[config.mk]
export PLATFORM = asap7
export DESIGN_NAME = gray_conv_arbiter
export DESIGN_NICKNAME = d
export VERILOG_FILES = /design/src/rtl/gray_conv_arbiter_pkg.sv /design/src/rtl/gray_conv_arbiter_bin2gray4.sv /design/src/rtl/gray_conv_arbiter.sv
export SDC_FILE = /design/constraint.sdc
export NUM_CORES = 1
export LEC_CHECK = 0
export ABC_AREA = 1
export BUFFER_PORTS_ARGS = -buffer_cell BUFx2_ASAP7_75t_R
export CAP_MARGIN = 20
export CORE_ASPECT_RATIO = 1.75
export CORE_MARGIN = 2
export CORE_UTILIZATION = 54
export CORNER = BC
export CTS_CLUSTER_DIAMETER = 8
export DETAILED_ROUTE_END_ITERATION = 7
export GPL_ROUTABILITY_DRIVEN = 1
export HOLD_SLACK_MARGIN = 8.0
export PLACE_DENSITY = 0.8
export SYNTH_ARGS = -nofsm -noshare
export SYNTH_HDL_FRONTEND = slang
export SYNTH_HIERARCHICAL = 1
export SYNTH_MINIMUM_KEEP_SIZE = 0
export SYNTH_SLANG_ARGS = --single-unit
[constraint.sdc]
# times in ps, capacitances in fF
create_clock -name clk -period 200 [get_ports clk]
set_clock_uncertainty 5 [all_clocks]
set_input_delay 30 -clock clk [delete_from_list [all_inputs] [get_ports clk]]
set_output_delay 30 -clock clk [all_outputs]
set_load 5 [all_outputs]
[src/rtl/gray_conv_arbiter_pkg.sv]
// Shared types and sizes for the two-requester Gray-code conversion arbiter.
// Holds the output-slot state encoding, operand width and requester count.
package gray_conv_arbiter_pkg;

  localparam int DATA_W  = 4;
  localparam int NUM_REQ = 2;

  typedef enum logic {
    EMPTY = 1'b0,
    FULL  = 1'b1
  } state_e;

endpackage

[src/rtl/gray_conv_arbiter_bin2gray4.sv]
// Purely combinational 4-bit binary to reflected-Gray converter.
// Zero latency; no flow control of its own.
module bin2gray4
  import gray_conv_arbiter_pkg::*;
(
  input  logic [DATA_W-1:0] bin_i,
  output logic [DATA_W-1:0] gray_o
);

  assign gray_o[3] = bin_i[3];
  assign gray_o[2] = bin_i[3] ^ bin_i[2];
  assign gray_o[1] = bin_i[2] ^ bin_i[1];
  assign gray_o[0] = bin_i[1] ^ bin_i[0];

endmodule

[src/rtl/gray_conv_arbiter.sv]
// Round-robin arbiter feeding one registered Gray-code result slot; 1-cycle latency.
// A request is granted only when the slot is empty or being drained in the same cycle.
module gray_conv_arbiter
  import gray_conv_arbiter_pkg::*;
#(
  parameter int CNT_W = 8
) (
  input  logic                 clk,
  input  logic                 rst,
  input  logic [NUM_REQ-1:0]   req_valid,
  input  logic [DATA_W-1:0]    req_bin0,
  input  logic [DATA_W-1:0]    req_bin1,
  output logic [NUM_REQ-1:0]   req_ready,
  output logic                 out_valid,
  input  logic                 out_ready,
  output logic [DATA_W-1:0]    out_gray,
  output logic                 out_id,
  output logic [CNT_W-1:0]     cnt0,
  output logic [CNT_W-1:0]     cnt1
);

  state_e             state_q;
  logic               ptr_q;
  logic [DATA_W-1:0]  gray_q;
  logic               id_q;
  logic [CNT_W-1:0]   cnt0_q, cnt0_d;
  logic [CNT_W-1:0]   cnt1_q, cnt1_d;

  logic               slot_free;
  logic               consume;
  logic               take;
  logic               win_id;
  logic [NUM_REQ-1:0] grant;
  logic [DATA_W-1:0]  win_bin;
  logic [DATA_W-1:0]  win_gray;

  // Grant is built from valids and pointer only, so req_ready never sees operand data.
  always_comb begin
    grant = '0;
    case (req_valid)
      2'b01:   grant = 2'b01;
      2'b10:   grant = 2'b10;
      2'b11:   grant = ptr_q ? 2'b10 : 2'b01;
      default: grant = '0;
    endcase
  end

  assign slot_free = (state_q == EMPTY) || out_ready;
  assign req_ready = (slot_free && !rst) ? grant : '0;
  assign take      = |req_ready;
  assign win_id    = req_ready[1];
  assign consume   = (state_q == FULL) && out_ready;
  assign win_bin   = win_id ? req_bin1 : req_bin0;

  bin2gray4 u_conv (
    .bin_i  (win_bin),
    .gray_o (win_gray)
  );

  always_comb begin
    cnt0_d = cnt0_q;
    cnt1_d = cnt1_q;
    if (consume && !id_q && (cnt0_q != '1)) cnt0_d = cnt0_q + 1'b1;
    if (consume &&  id_q && (cnt1_q != '1)) cnt1_d = cnt1_q + 1'b1;
  end

  always_ff @(posedge clk or posedge rst) begin
    if (rst) begin
      state_q <= EMPTY;
      ptr_q   <= 1'b0;
      gray_q  <= '0;
      id_q    <= 1'b0;
      cnt0_q  <= '0;
      cnt1_q  <= '0;
    end else begin
      cnt0_q <= cnt0_d;
      cnt1_q <= cnt1_d;
      case (state_q)
        EMPTY: begin
          if (take) begin
            state_q <= FULL;
            gray_q  <= win_gray;
            id_q    <= win_id;
            ptr_q   <= ~win_id;
          end
        end
        FULL: begin
          // Drain and refill in the same cycle keeps the slot full with no bubble.
          if (take) begin
            gray_q <= win_gray;
            id_q   <= win_id;
            ptr_q  <= ~win_id;
          end else if (out_ready) begin
            state_q <= EMPTY;
          end
        end
        default: state_q <= EMPTY;
      endcase
    end
  end

  assign out_valid = (state_q == FULL);
  assign out_gray  = gray_q;
  assign out_id    = id_q;
  assign cnt0      = cnt0_q;
  assign cnt1      = cnt1_q;

endmodule

==> Word level (Yosys, flattened, before mapping) <==
Cells that the tools add are included.
{ "word_totals": {"ff_bits": 23, "out_inout_bits": 24, "word_cells": 39} }
{ "classes": {"n_addsub": 2, "n_eq_ne": 5, "mux": 11, "n_bitwise": 5, "reduce_logical": 10} }
{ "op_table": {"columns": ["operator", "count"], "rows": [
  ["adder 8 x 1 -> 8 bit (second input constant)", 2],
  ["!= test 8 bit (second input constant)", 2],
  ["2-to-1 mux 4 bit", 2],
  ["logical AND 1 bit", 6],
  ["case mux 2 bit (3 select lines)", 1],
  ["2-to-1 mux 1 bit", 5],
  ["== test 2 bit (second input constant)", 2],
  ["2-to-1 mux 2 bit", 2],
  ["XOR 1 bit", 3],
  ["== test 2 x 1 -> 1 bit (second input constant)", 1],
  ["zero test 1 bit", 2],
  ["inverter 1 bit", 2],
  ["case mux 1 bit (2 select lines)", 1],
  ["OR reduction 2 bit", 1],
  ["logical OR 1 bit", 1]
]} }

==> Depth between registers and ports, before layout <==
Gate-level depths: netlist of run 1.
{ "depth": {"word_depth": 7, "depth_mapped": 7} }

==> Hierarchy <==
The synthesis of run 1 kept the hierarchy.
{ "modules_own_cells": {"columns": ["module", "instances", "cells_per_inst", "area_each_um2"], "rows": [
  ["gray_conv_arbiter", 1, 146, 20.441],
  ["bin2gray4", 1, 4, 0.598]
]} }

==> Worst setup path before layout of run 1 <==
No wires, ideal clock.
{ "synth_timing": {"kind": "in2reg", "start": "input port rst", "end": "register gray_q[0], in the netlist out_gray[0]", "setup_time_ps": 15.3, "arrival_ps": 159.7, "t_required_ps": 179.7, "slack_ps": 20.0, "cell_stages": 7, "path_buffers": 0, "cell_sequence": "INVx2 -> OA21x2 -> AND3x1 -> AO21x1 -> XOR2x1 -> NAND2x1 -> OAI21x1"} }
{ "synth_via": {"elab_chain_cells": 6} }
{ "synth_rtl": {"columns": ["element", "line", "text"], "rows": [
  ["start, declared", "gray_conv_arbiter.sv:9", "input logic rst,"],
  ["zero test 1 bit (no line)", null, null],
  ["logical AND 1 bit", "gray_conv_arbiter.sv:49", "assign req_ready = (slot_free && !rst) ? grant : '0;"],
  ["2-to-1 mux 2 bit", "gray_conv_arbiter.sv:49", null],
  ["2-to-1 mux 4 bit", "gray_conv_arbiter.sv:53", "assign win_bin = win_id ? req_bin1 : req_bin0;"],
  ["named net win_bin[1]", "gray_conv_arbiter.sv:34", "logic [DATA_W-1:0] win_bin;"],
  ["XOR 1 bit", "gray_conv_arbiter_bin2gray4.sv:13", "assign gray_o[0] = bin_i[1] ^ bin_i[0];"],
  ["named net win_gray[0]", "gray_conv_arbiter.sv:35", "logic [DATA_W-1:0] win_gray;"],
  ["2-to-1 mux 4 bit", "gray_conv_arbiter.sv:80, gray_conv_arbiter.sv:89", null],
  ["end signal, assigned", "gray_conv_arbiter.sv:82", "gray_q <= win_gray;"],
  ["end signal, assigned", "gray_conv_arbiter.sv:90", "gray_q <= win_gray;"],
  ["end, declared", "gray_conv_arbiter.sv:24", "logic [DATA_W-1:0] gray_q;"]
]} }
The timed path passes the listed nets, and every way through them passes these cells. The select of a mux whose other input is x is not followed.
A chain may end at the register's enable or synchronous reset.

==> Final worst setup path of run 1 <==
{ "layout_timing": {"start": "register state_q, in the netlist out_valid", "end": "output port req_ready[0]"} }
{ "layout_via": {"elab_chain_cells": 4} }
{ "layout_rtl": {"columns": ["element", "line", "text"], "rows": [
  ["start, declared", "gray_conv_arbiter.sv:22", "state_e state_q;"],
  ["start signal, assigned", "gray_conv_arbiter.sv:69", "state_q <= EMPTY;"],
  ["start signal, assigned", "gray_conv_arbiter.sv:81", "state_q <= FULL;"],
  ["start signal, assigned", "gray_conv_arbiter.sv:94", "state_q <= EMPTY;"],
  ["inverter 1 bit", null, null],
  ["logical OR 1 bit", "gray_conv_arbiter.sv:48", "assign slot_free = (state_q == EMPTY) || out_ready;"],
  ["logical AND 1 bit", "gray_conv_arbiter.sv:49", null],
  ["2-to-1 mux 2 bit", "gray_conv_arbiter.sv:49", null],
  ["end, declared", "gray_conv_arbiter.sv:13", "output logic [NUM_REQ-1:0] req_ready,"]
]} }
No other way between the ends.

==> results of run 1 <==
-- routing by layer --
| layer | global-route usage [%] | up-vias | wire [um] |
|---|---|---|---|
| M6 | 0 | 0 | 0 |
| M1 | - | 568 | - |
| M5 | 2.29 | 0 | 28 |
| M2 | 7.99 | 772 | 120 |
| M4 | 1.78 | 29 | 31 |
| M7 | 0 | - | 0 |
| M3 | 10.7 | 64 | 222 |
-- final cells by class --
class | instances | area, um2
tie cells | 23 | 1.01
clock buffers | 4 | 0.452
well taps | 58 | 1.69
multi-input cells | 94 | 10.6
repair buffers | 43 | 3.21
inverters | 30 | 1.50
fillers | 220 | 9.17
flip-flops and latches | 23 | 8.72
-- worst max-delay path, stage by stage, from the launching register on --
cell and delay, ps:
DFFASRHQNx1 47, OA21x2 28, NAND2x2 19, INVx1 8, BUFx2 20
-- registers in the layout, summed over array words and instances, names as in the netlist --
register,count
out_id,1
cnt1,8
cnt0,8
ptr_q,1
out_valid,1
out_gray,4
-- Yosys cell counts, types with 2 or more instances --
| cell type | number |
|---|---|
| OA21x2 | 3 |
| NOR2x1 | 7 |
| XOR2x2 | 7 |
| XOR2x1 | 4 |
| AOI21x1 | 6 |
| INVx2 | 4 |
| INVx1 | 23 |
| OAI21x1 | 17 |
| AO21x1 | 10 |
| AND3x4 | 2 |
| AND3x1 | 6 |
| NAND2x2 | 4 |
| INVx4 | 3 |
| NAND2x1 | 19 |
| DFFASRHQNx1 | 23 |
| AND2x2 | 4 |
-- cell families (layout without fill, tap and decap cells) --
family,count (synthesis),count (layout),share of synthesized area (%)
AO/OA/AOI/OAI,36,36,18.4
other,1,23,0.208
buffers and inverters,32,77,8.18
XOR/XNOR,12,12,9.42
flip-flops,23,23,41.4
AND/OR/NAND/NOR,46,46,22.4
-- path summary, 6_finish.rpt --
path	startpoint	endpoint	slack (ps)	depth (start not counted)
min in group asynchronous	rst	cnt1[7]	18	4
max in group asynchronous	rst	ptr_q	157	4
hold reg to reg	out_gray[1]	out_gray[1]	33	1
hold / removal	req_valid[0]	ptr_q	15	4
setup reg to reg	cnt0[1]	cnt0[6]	14	6
setup / recovery	out_valid	req_ready[0]	5	4
-- timing repair --
action	CTS	global route
hold buffers	2	0
gates cloned	0	0
pin swaps	2	1
setup buffers	3	0
gates resized for setup	1	0
endpoints found under the setup margin	2	2
endpoints found under the hold margin	8	0
-- power breakdown --
part / switching [mW] / internal [mW] / total (mW)
Sequential: 0.0620 / 0.213 / 0.275
Combinational: 0.244 / 0.174 / 0.418
Clock: 0.0563 / 0.0545 / 0.111
Total: 0.362 / 0.442 / 0.804
==> results.sh, run 1 <==
export IMPL_vias=1433
export IMPL_synth_area_um2=21.0
export IMPL_area_delta_synth_final_pct=29.2
export IMPL_fp_dieH_um=12.3
export IMPL_max_freq_mhz=5120
export IMPL_fp_row_count=29
export IMPL_cp_end_kind="output pin"
export IMPL_rsz0062_at_grt="no"
export IMPL_tritoncts="built"
export IMPL_grt_max_degree=24
export IMPL_viasPerCell=5.21
export IMPL_ys_ff_latch=23
export IMPL_place_gp_congestion=0.539
export IMPL_dp_slack_ps=20.0
export IMPL_diodes=0
export IMPL_dp_hpwl_um=343
export IMPL_dr_pass1_iters=4
export IMPL_ctsHtreeMaxLevel=1
export IMPL_cap_viol_max_count=0
export IMPL_worstPathMaxFanout=6
export IMPL_final_util_pct=74.8
export IMPL_clk_pin_slew_ps=30
export IMPL_slew_headroom_pct=78.5
export IMPL_grt_pass1_wl_um=662
export IMPL_stdcell_area_um2=27.2
export IMPL_drt_wl_total_um=402
export IMPL_cp_arrival_ps=160
export IMPL_core_um2=36.4
export IMPL_async_reset_ff_share_pct=100
export IMPL_tns_ps=0
export IMPL_critPathLaunchType="flop"
export IMPL_initial_core_util_pct=57.9
export IMPL_synth_cells=150
export IMPL_maxSlewViolCount=0
export IMPL_clk_latency_ps=37
export IMPL_final_cells=275
export IMPL_drc_errors=0
export IMPL_power_leakage_nw=13.5
export IMPL_port_buffers=36
export IMPL_finalSetupViolCount=0
export IMPL_hold_worst_slack_ps=15.5
export IMPL_p_total_mw=0.804
export IMPL_cts_buffers=3
export IMPL_postPlaceCellArea_um2=26.3
export IMPL_tightest_slew_ps=68.6
export IMPL_dpl_cell_count=266
export IMPL_hold_viol=0
export IMPL_cts_root_buf="BUFx2"
export IMPL_setup_ws_ps=4.56
export IMPL_grt_overflow_total=0
export IMPL_netlist_area_leader_share_pct=41.4
export IMPL_synthTopCellsByArea="DFFASRHQNx1 (41%), OAI21x1 (9.4%), NAND2x1 (7.9%)"
export IMPL_first_global_vias=1428
export IMPL_grtUsageTotal_pct=4.72
export IMPL_nets=231
export IMPL_required_ps=165
export IMPL_yosysUniqueCellTypes=24
export IMPL_power_density_nw_per_um2=29600
export IMPL_ys_flop_type="DFFASRHQNx1"
export IMPL_ir_drop_mv=9.90
export IMPL_drive_above_1_share_pct=35.5
export IMPL_outcome="finished, final reports clean"
export IMPL_synth_seq_area_share_pct=41.4
export IMPL_io_pins=37
export IMPL_setup_worst_path_class="flop to output pin"
export IMPL_ant_nets=0
export IMPL_layout_common_cells="BUFx2 (41), INVx1 (23), DFFASRHQNx1 (23), TIEHIx1 (23), NAND2x1 (18)"
export IMPL_ys_warn_count=33
export IMPL_min_path_type="primary input to flop"
export IMPL_drtIter0Drc=19
export IMPL_min_period_ps=195
export IMPL_cts_sinks=23
export IMPL_synth_largest_area_cell="DFFASRHQNx1"
export IMPL_min_period_over_period_pct=97.7
export IMPL_clk_path_buf_depth=2
export IMPL_die_x_um=8.72
export IMPL_final_common_cell="BUFx2"
export IMPL_dieArea_um2=107
export IMPL_wl_per_cell_um=1.46
export IMPL_avgSynthCellArea_um2=0.140
(Power assumes the default switching activity.)
==> inputs of run 2 (changes only) <==
Settings changed: ABC_AREA 1 to 0, CORE_UTILIZATION 54 to 53.
==> results.sh, run 2 <==
export IMPL_ctsHtreeMaxLevel=1
export IMPL_synth_area_um2=18.4
export IMPL_cts_buffers=3
export IMPL_cp_end_kind="flop"
export IMPL_clk_pin_slew_ps=27
export IMPL_max_stage_delay_ps=50
export IMPL_ys_ff_latch=23
export IMPL_power_leakage_nw=12.1
export IMPL_grt_pass1_wl_um=602
export IMPL_min_path_type="primary input to flop"
export IMPL_maxSlewViolCount=0
export IMPL_ant_nets=0
export IMPL_critPathLaunchType="flop"
export IMPL_fp_dieH_um=11.8
export IMPL_min_period_over_period_pct=100
export IMPL_ys_warn_count=33
export IMPL_hold_viol=0
export IMPL_nets=213
export IMPL_vias=1357
export IMPL_drc_errors=0
export IMPL_crit_chain="AND2x2, OR4x2, BUFx3, AND2x2, AO21x2, XOR2x1, OA21x2"
export IMPL_dp_hpwl_um=322
export IMPL_ir_drop_mv=8.38
export IMPL_tightest_slew_ps=145
export IMPL_drive_above_1_share_pct=40.2
export IMPL_wl_m4_um=37
export IMPL_drtIter0Drc=50
export IMPL_dpl_cell_count=250
export IMPL_slew_headroom_pct=54.7
export IMPL_grt_overflow_total=0
export IMPL_die_x_um=8.46
export IMPL_port_buffers=36
export IMPL_final_common_cell="BUFx2"
export IMPL_dp_slack_ps=3.95
export IMPL_ys_flop_type="DFFASRHQNx1"
export IMPL_core_um2=33.1
export IMPL_setup_ws_ps=-0.985
export IMPL_clk_path_buf_depth=2
export IMPL_crit_buf_inv=1
export IMPL_power_density_nw_per_um2=37100
export IMPL_setup_worst_path_class="flop to flop"
export IMPL_io_pins=37
export IMPL_avgSynthCellArea_um2=0.138
export IMPL_violations="setup timing"
export IMPL_synthTopCellsByCount="INVx1 (29), DFFASRHQNx1 (23), AND2x2 (9)"
export IMPL_cts_sinks=23
export IMPL_async_reset_ff_share_pct=100
export IMPL_m3_length_um=208
export IMPL_drt_wl_total_um=374
export IMPL_cts_root_buf="BUFx2"
export IMPL_first_global_vias=1357
export IMPL_m2_length_um=114
export IMPL_cap_viol_max_count=0
export IMPL_outcome="complete, but fails checks"
export IMPL_synth_seq_area_share_pct=47.3
export IMPL_rsz0062_at_grt="yes"
export IMPL_place_gp_congestion=0.566
export IMPL_synth_largest_area_cell="DFFASRHQNx1"
export IMPL_final_cells=255
export IMPL_path_delay_family="simple AND/OR/NAND/NOR gates"
export IMPL_area_delta_synth_final_pct=32.3
export IMPL_grtUsageTotal_pct=4.67
export IMPL_synth_most_common_cell="INVx1"
export IMPL_viasPerCell=5.32
export IMPL_synth_cells=134
export IMPL_fp_row_count=28
export IMPL_yosysUniqueCellTypes=25
export IMPL_worstPathMaxFanout=5
export IMPL_crit_path_frequent_cell="AND2x2"
export IMPL_tritoncts="built"
export IMPL_grt_max_degree=24
export IMPL_min_period_ps=201
export IMPL_wl_per_cell_um=1.47
export IMPL_required_ps=218
export IMPL_diodes=0
export IMPL_finalSetupViolCount=3
export IMPL_clk_latency_ps=35
export IMPL_layout_common_cells="BUFx2 (38), INVx1 (28), DFFASRHQNx1 (23), TIEHIx1 (23)"
export IMPL_synthTopCellsByArea="DFFASRHQNx1 (47%), INVx1 (6.9%), OA21x2 (4.4%)"
export IMPL_dr_pass1_iters=2
export IMPL_crit_slowest_cell="DFFASRHQNx1"
export IMPL_max_freq_mhz=4980
export IMPL_initial_core_util_pct=55.8
export IMPL_dieArea_um2=99.8
export IMPL_cp_arrival_ps=219
export IMPL_netlist_area_leader_share_pct=47.3
-- run 2: cell types whose count changed after synthesis, sizes merged, moves of 7 or more --
cell and change:
AND3 -7, XOR2 -8, OR4 +10, OR3 +7, OAI21 -13, NAND2 -16
-- run 2: report_power, final --
group / internal [mW] / total (mW) / switching, mW
Combinational: 0.221 / 0.498 / 0.277
Sequential: 0.269 / 0.330 / 0.0614
Clock: 0.0269 / 0.0772 / 0.0503
Total: 0.517 / 0.905 / 0.389
-- run 2: final timing paths --
| check | startpoint | endpoint | slack [ps] | cells past startpoint |
|---|---|---|---|---|
| worst max-delay path | ptr_q | out_gray[1] | -1 | 7 |
| worst min-delay path | req_valid[0] | out_id | 16 | 3 |
| worst max register to register | ptr_q | out_gray[1] | -1 | 7 |
| worst min register to register | cnt0[7] | cnt0[7] | 35 | 1 |
| max in group asynchronous | rst | cnt1[1] | 137 | 2 |
| min in group asynchronous | rst | out_gray[0] | 24 | 2 |
-- run 2: cell type report --
class | instances | area, um2
timing repair buffer | 44 | 3.38
tap | 56 | 1.63
clock buffer | 4 | 0.292
fill | 192 | 8.68
inverter | 30 | 1.37
tie | 23 | 1.01
multi-input combinational | 75 | 7.99
sequential | 23 | 8.72
-- run 2: cell families (layout without fill, tap and decap cells) --
| logic type | Yosys count | count (layout) | share of synthesized area (%) |
|---|---|---|---|
| simple gates | 45 | 45 | 22.8 |
| buf+inv | 35 | 78 | 9.41 |
| flops | 23 | 23 | 47.3 |
| compound gates | 21 | 21 | 12.2 |
| xor+xnor | 9 | 9 | 8.14 |
| other cells | 1 | 23 | 0.237 |
-- run 2: worst reg2reg max path, delay by kind of cell (launching register included) --
family,cells,stage delay (ps)
simple gates,3,68
flops,1,50
compound gates,2,38
buf+inv,1,19
xor+xnor,1,10
-- run 2: timing repair --
item / in CTS / in global routing
resized for setup: 2 / 2
setup buffers: 1 / 0
endpoints found under the setup margin: 3 / 5
endpoints found under the hold margin: 0 / 0
gates cloned: 0 / 0
pin swaps: 2 / 0
hold buffers: 0 / 0
-- run 2: stage by stage --
stage	hold WS [ps]	instance area [um2]	utilization [%]	total power, mW	TNS (ps)
after detailed placement	34.9	23.9	72.4	0.835	0
after CTS	15.4	24.3	73.6	0.910	0
after global placement	34.4	23.9	72.4	0.826	0
after floorplan	32.9	19.5	-	0.699	0
final	16.4	24.4	73.8	0.905	-1.88
after global routing	16.2	24.4	73.8	0.935	-21.2
-- run 2: layer usage --
layer	track usage (%)	vias up	share of wire [%]
M5	1.40	0	3.7
M1	-	529	-
M3	10.8	62	56
M2	7.82	747	30
M6	0	0	0
M4	2.40	19	9.9
M7	0	-	0
==> inputs of run 3 (changes only) <==
Settings changed: SETUP_SLACK_MARGIN set to 5.0.
==> results.sh, run 3 (same netlist as run 2, synthesis figures left out) <==
export IMPL_outcome="finished, final reports clean"
export IMPL_max_freq_mhz=5020
export IMPL_fp_dieH_um=11.8
export IMPL_ir_drop_mv=11.0
export IMPL_die_x_um=8.46
export IMPL_core_um2=33.1
export IMPL_cts_sinks=23
export IMPL_rrSetupSlack_ps=1
export IMPL_drc_errors=0
export IMPL_final_util_pct=76.2
export IMPL_io_pins=37
export IMPL_maxSlewViolCount=0
export IMPL_min_path_type="primary input to flop"
export IMPL_final_common_cell="BUFx2"
export IMPL_cts_buffers=3
export IMPL_vias=1397
export IMPL_dp_hpwl_um=315
export IMPL_grtUsageTotal_pct=4.74
export IMPL_hold_worst_slack_ps=20.6
export IMPL_m3_length_um=214
export IMPL_drtIter0Drc=20
export IMPL_worstReg2RegEnd="out_gray[1]"
export IMPL_min_period_over_period_pct=99.5
export IMPL_hold_viol=0
export IMPL_required_ps=218
export IMPL_power_leakage_nw=13.0
export IMPL_nets=219
export IMPL_postCtsHoldBufs=0
export IMPL_fillers=192
export IMPL_cp_arrival_ps=217
export IMPL_multi_input_area_um2=8.12
export IMPL_min_to="out_gray[3]"
export IMPL_power_density_nw_per_um2=36500
export IMPL_clk_pin_slew_ps=28
export IMPL_critPathLaunchType="flop"
export IMPL_finalSetupViolCount=0
export IMPL_setup_worst_path_class="flop to flop"
export IMPL_fp_row_count=28
export IMPL_cap_viol_max_count=0
export IMPL_place_gp_congestion=0.548
export IMPL_first_global_vias=1341
export IMPL_grt_overflow_total=0
export IMPL_tightest_slew_ps=140
export IMPL_worstPathMaxFanout=5
export IMPL_r2r_start="out_valid"
export IMPL_cts_root_buf="BUFx2"
export IMPL_clk_path_buf_depth=2
export IMPL_wl_per_cell_um=1.49
export IMPL_dr_pass1_iters=2
export IMPL_ff2ff_path_depth=7
export IMPL_grt_max_degree=24
export IMPL_worstHoldStart="req_bin1[3]"
export IMPL_layout_common_cells="BUFx2 (38), INVx1 (28), DFFASRHQNx1 (23), TIEHIx1 (23), BUFx3 (13)"
export IMPL_crit_slowest_cell="DFFASRHQNx1"
export IMPL_area_delta_synth_final_pct=36.6
export IMPL_wl_m4_um=38
export IMPL_ctsHtreeMaxLevel=1
export IMPL_diodes=0
export IMPL_initial_core_util_pct=55.8
export IMPL_viasPerCell=5.35
export IMPL_ant_nets=0
export IMPL_tns_ps=0
export IMPL_drt_wl_total_um=389
export IMPL_rsz0062_at_grt="yes"
export IMPL_crit_chain="NOR2x1, OR4x2, BUFx6f, AND2x4, AO21x2, XOR2x1, OA21x2"
export IMPL_stdcell_area_um2=25.2
export IMPL_min_period_ps=199
export IMPL_grt_pass1_wl_um=613
export IMPL_whs_path_depth=3
export IMPL_p_total_mw=0.921
export IMPL_port_buffers=36
export IMPL_slew_headroom_pct=56.2
export IMPL_postPlaceCellArea_um2=23.9
export IMPL_max_stage_delay_ps=49
export IMPL_ff_latch_area_um2=8.72
export IMPL_tritoncts="built"
export IMPL_clk_latency_ps=35
export IMPL_cp_end_kind="flop"
export IMPL_drive_above_1_share_pct=42.4
export IMPL_m2_length_um=122
export IMPL_dieArea_um2=99.8
-- run 3: cell types whose count changed in the layout (fill, tap and decap cells not counted) --
cell,before,now
AO21x1,3,2
AO21x2,2,3
AND2x2,9,7
BUFx6f,0,3
BUFx4f,1,0
BUFx3,9,13
AND2x4,0,2
-- run 3: layer usage --
metal | GRT usage, % | up-vias | share of wire (%)
M2 | 7.90 | 765 | 31
M1 | - | 538 | -
M3 | 11.1 | 75 | 55
M7 | 0 | - | 0
M6 | 0 | 0 | 0
M5 | 1.36 | 0 | 3.6
M4 | 2.40 | 19 | 9.8
-- run 3: power breakdown --
| part | total, mW | internal, mW | switching (mW) |
|---|---|---|---|
| registers | 0.329 | 0.269 | 0.0605 |
| logic | 0.514 | 0.234 | 0.280 |
| clock network | 0.0778 | 0.0269 | 0.0510 |
-- run 3: timing repair --
action | CTS | global route
setup endpoints to repair | 5 | 5
pin swaps | 5 | 2
setup buffers | 3 | 4
hold endpoints to repair | 0 | 0
gates resized for setup | 7 | 4
-- run 3: critical path, delay by kind of cell, from the launching register on --
kind	cells	cell delay [ps]
AND/OR/NAND/NOR	3	66
buffers and inverters	1	17
flip-flops	1	49
XOR/XNOR	1	10
AO/OA/AOI/OAI	2	38
-- run 3: layout make-up --
cell class | instances | share of cell area, %
sequential | 23 | 34.6
multi-input combinational | 75 | 32.2
timing repair buffer | 50 | 16.1
tap | 56 | 6.48
inverter | 30 | 5.44
tie | 23 | 3.99
clock buffer | 4 | 1.16
-- run 3: stage by stage --
step           setup WS, ps  std cells
2_1_floorplan          2.84        156
3_3_place_gp           8.58        250
3_5_place_dp           5.94        250
4_1_cts                3.05        257
5_1_grt               -1.10        261
6_report              0.990        261
-- run 3: worst max-delay path by stage --
stage,start,endpoint,slack [ps],cells after the start
floorplan,out_valid,out_gray[1],3,7
global placement,ptr_q,out_gray[2],9,6
detailed placement,ptr_q,out_gray[1],6,6
CTS,out_valid,out_gray[1],3,7
global route,out_valid,out_gray[1],-1,7
finish,out_valid,out_gray[1],1,7
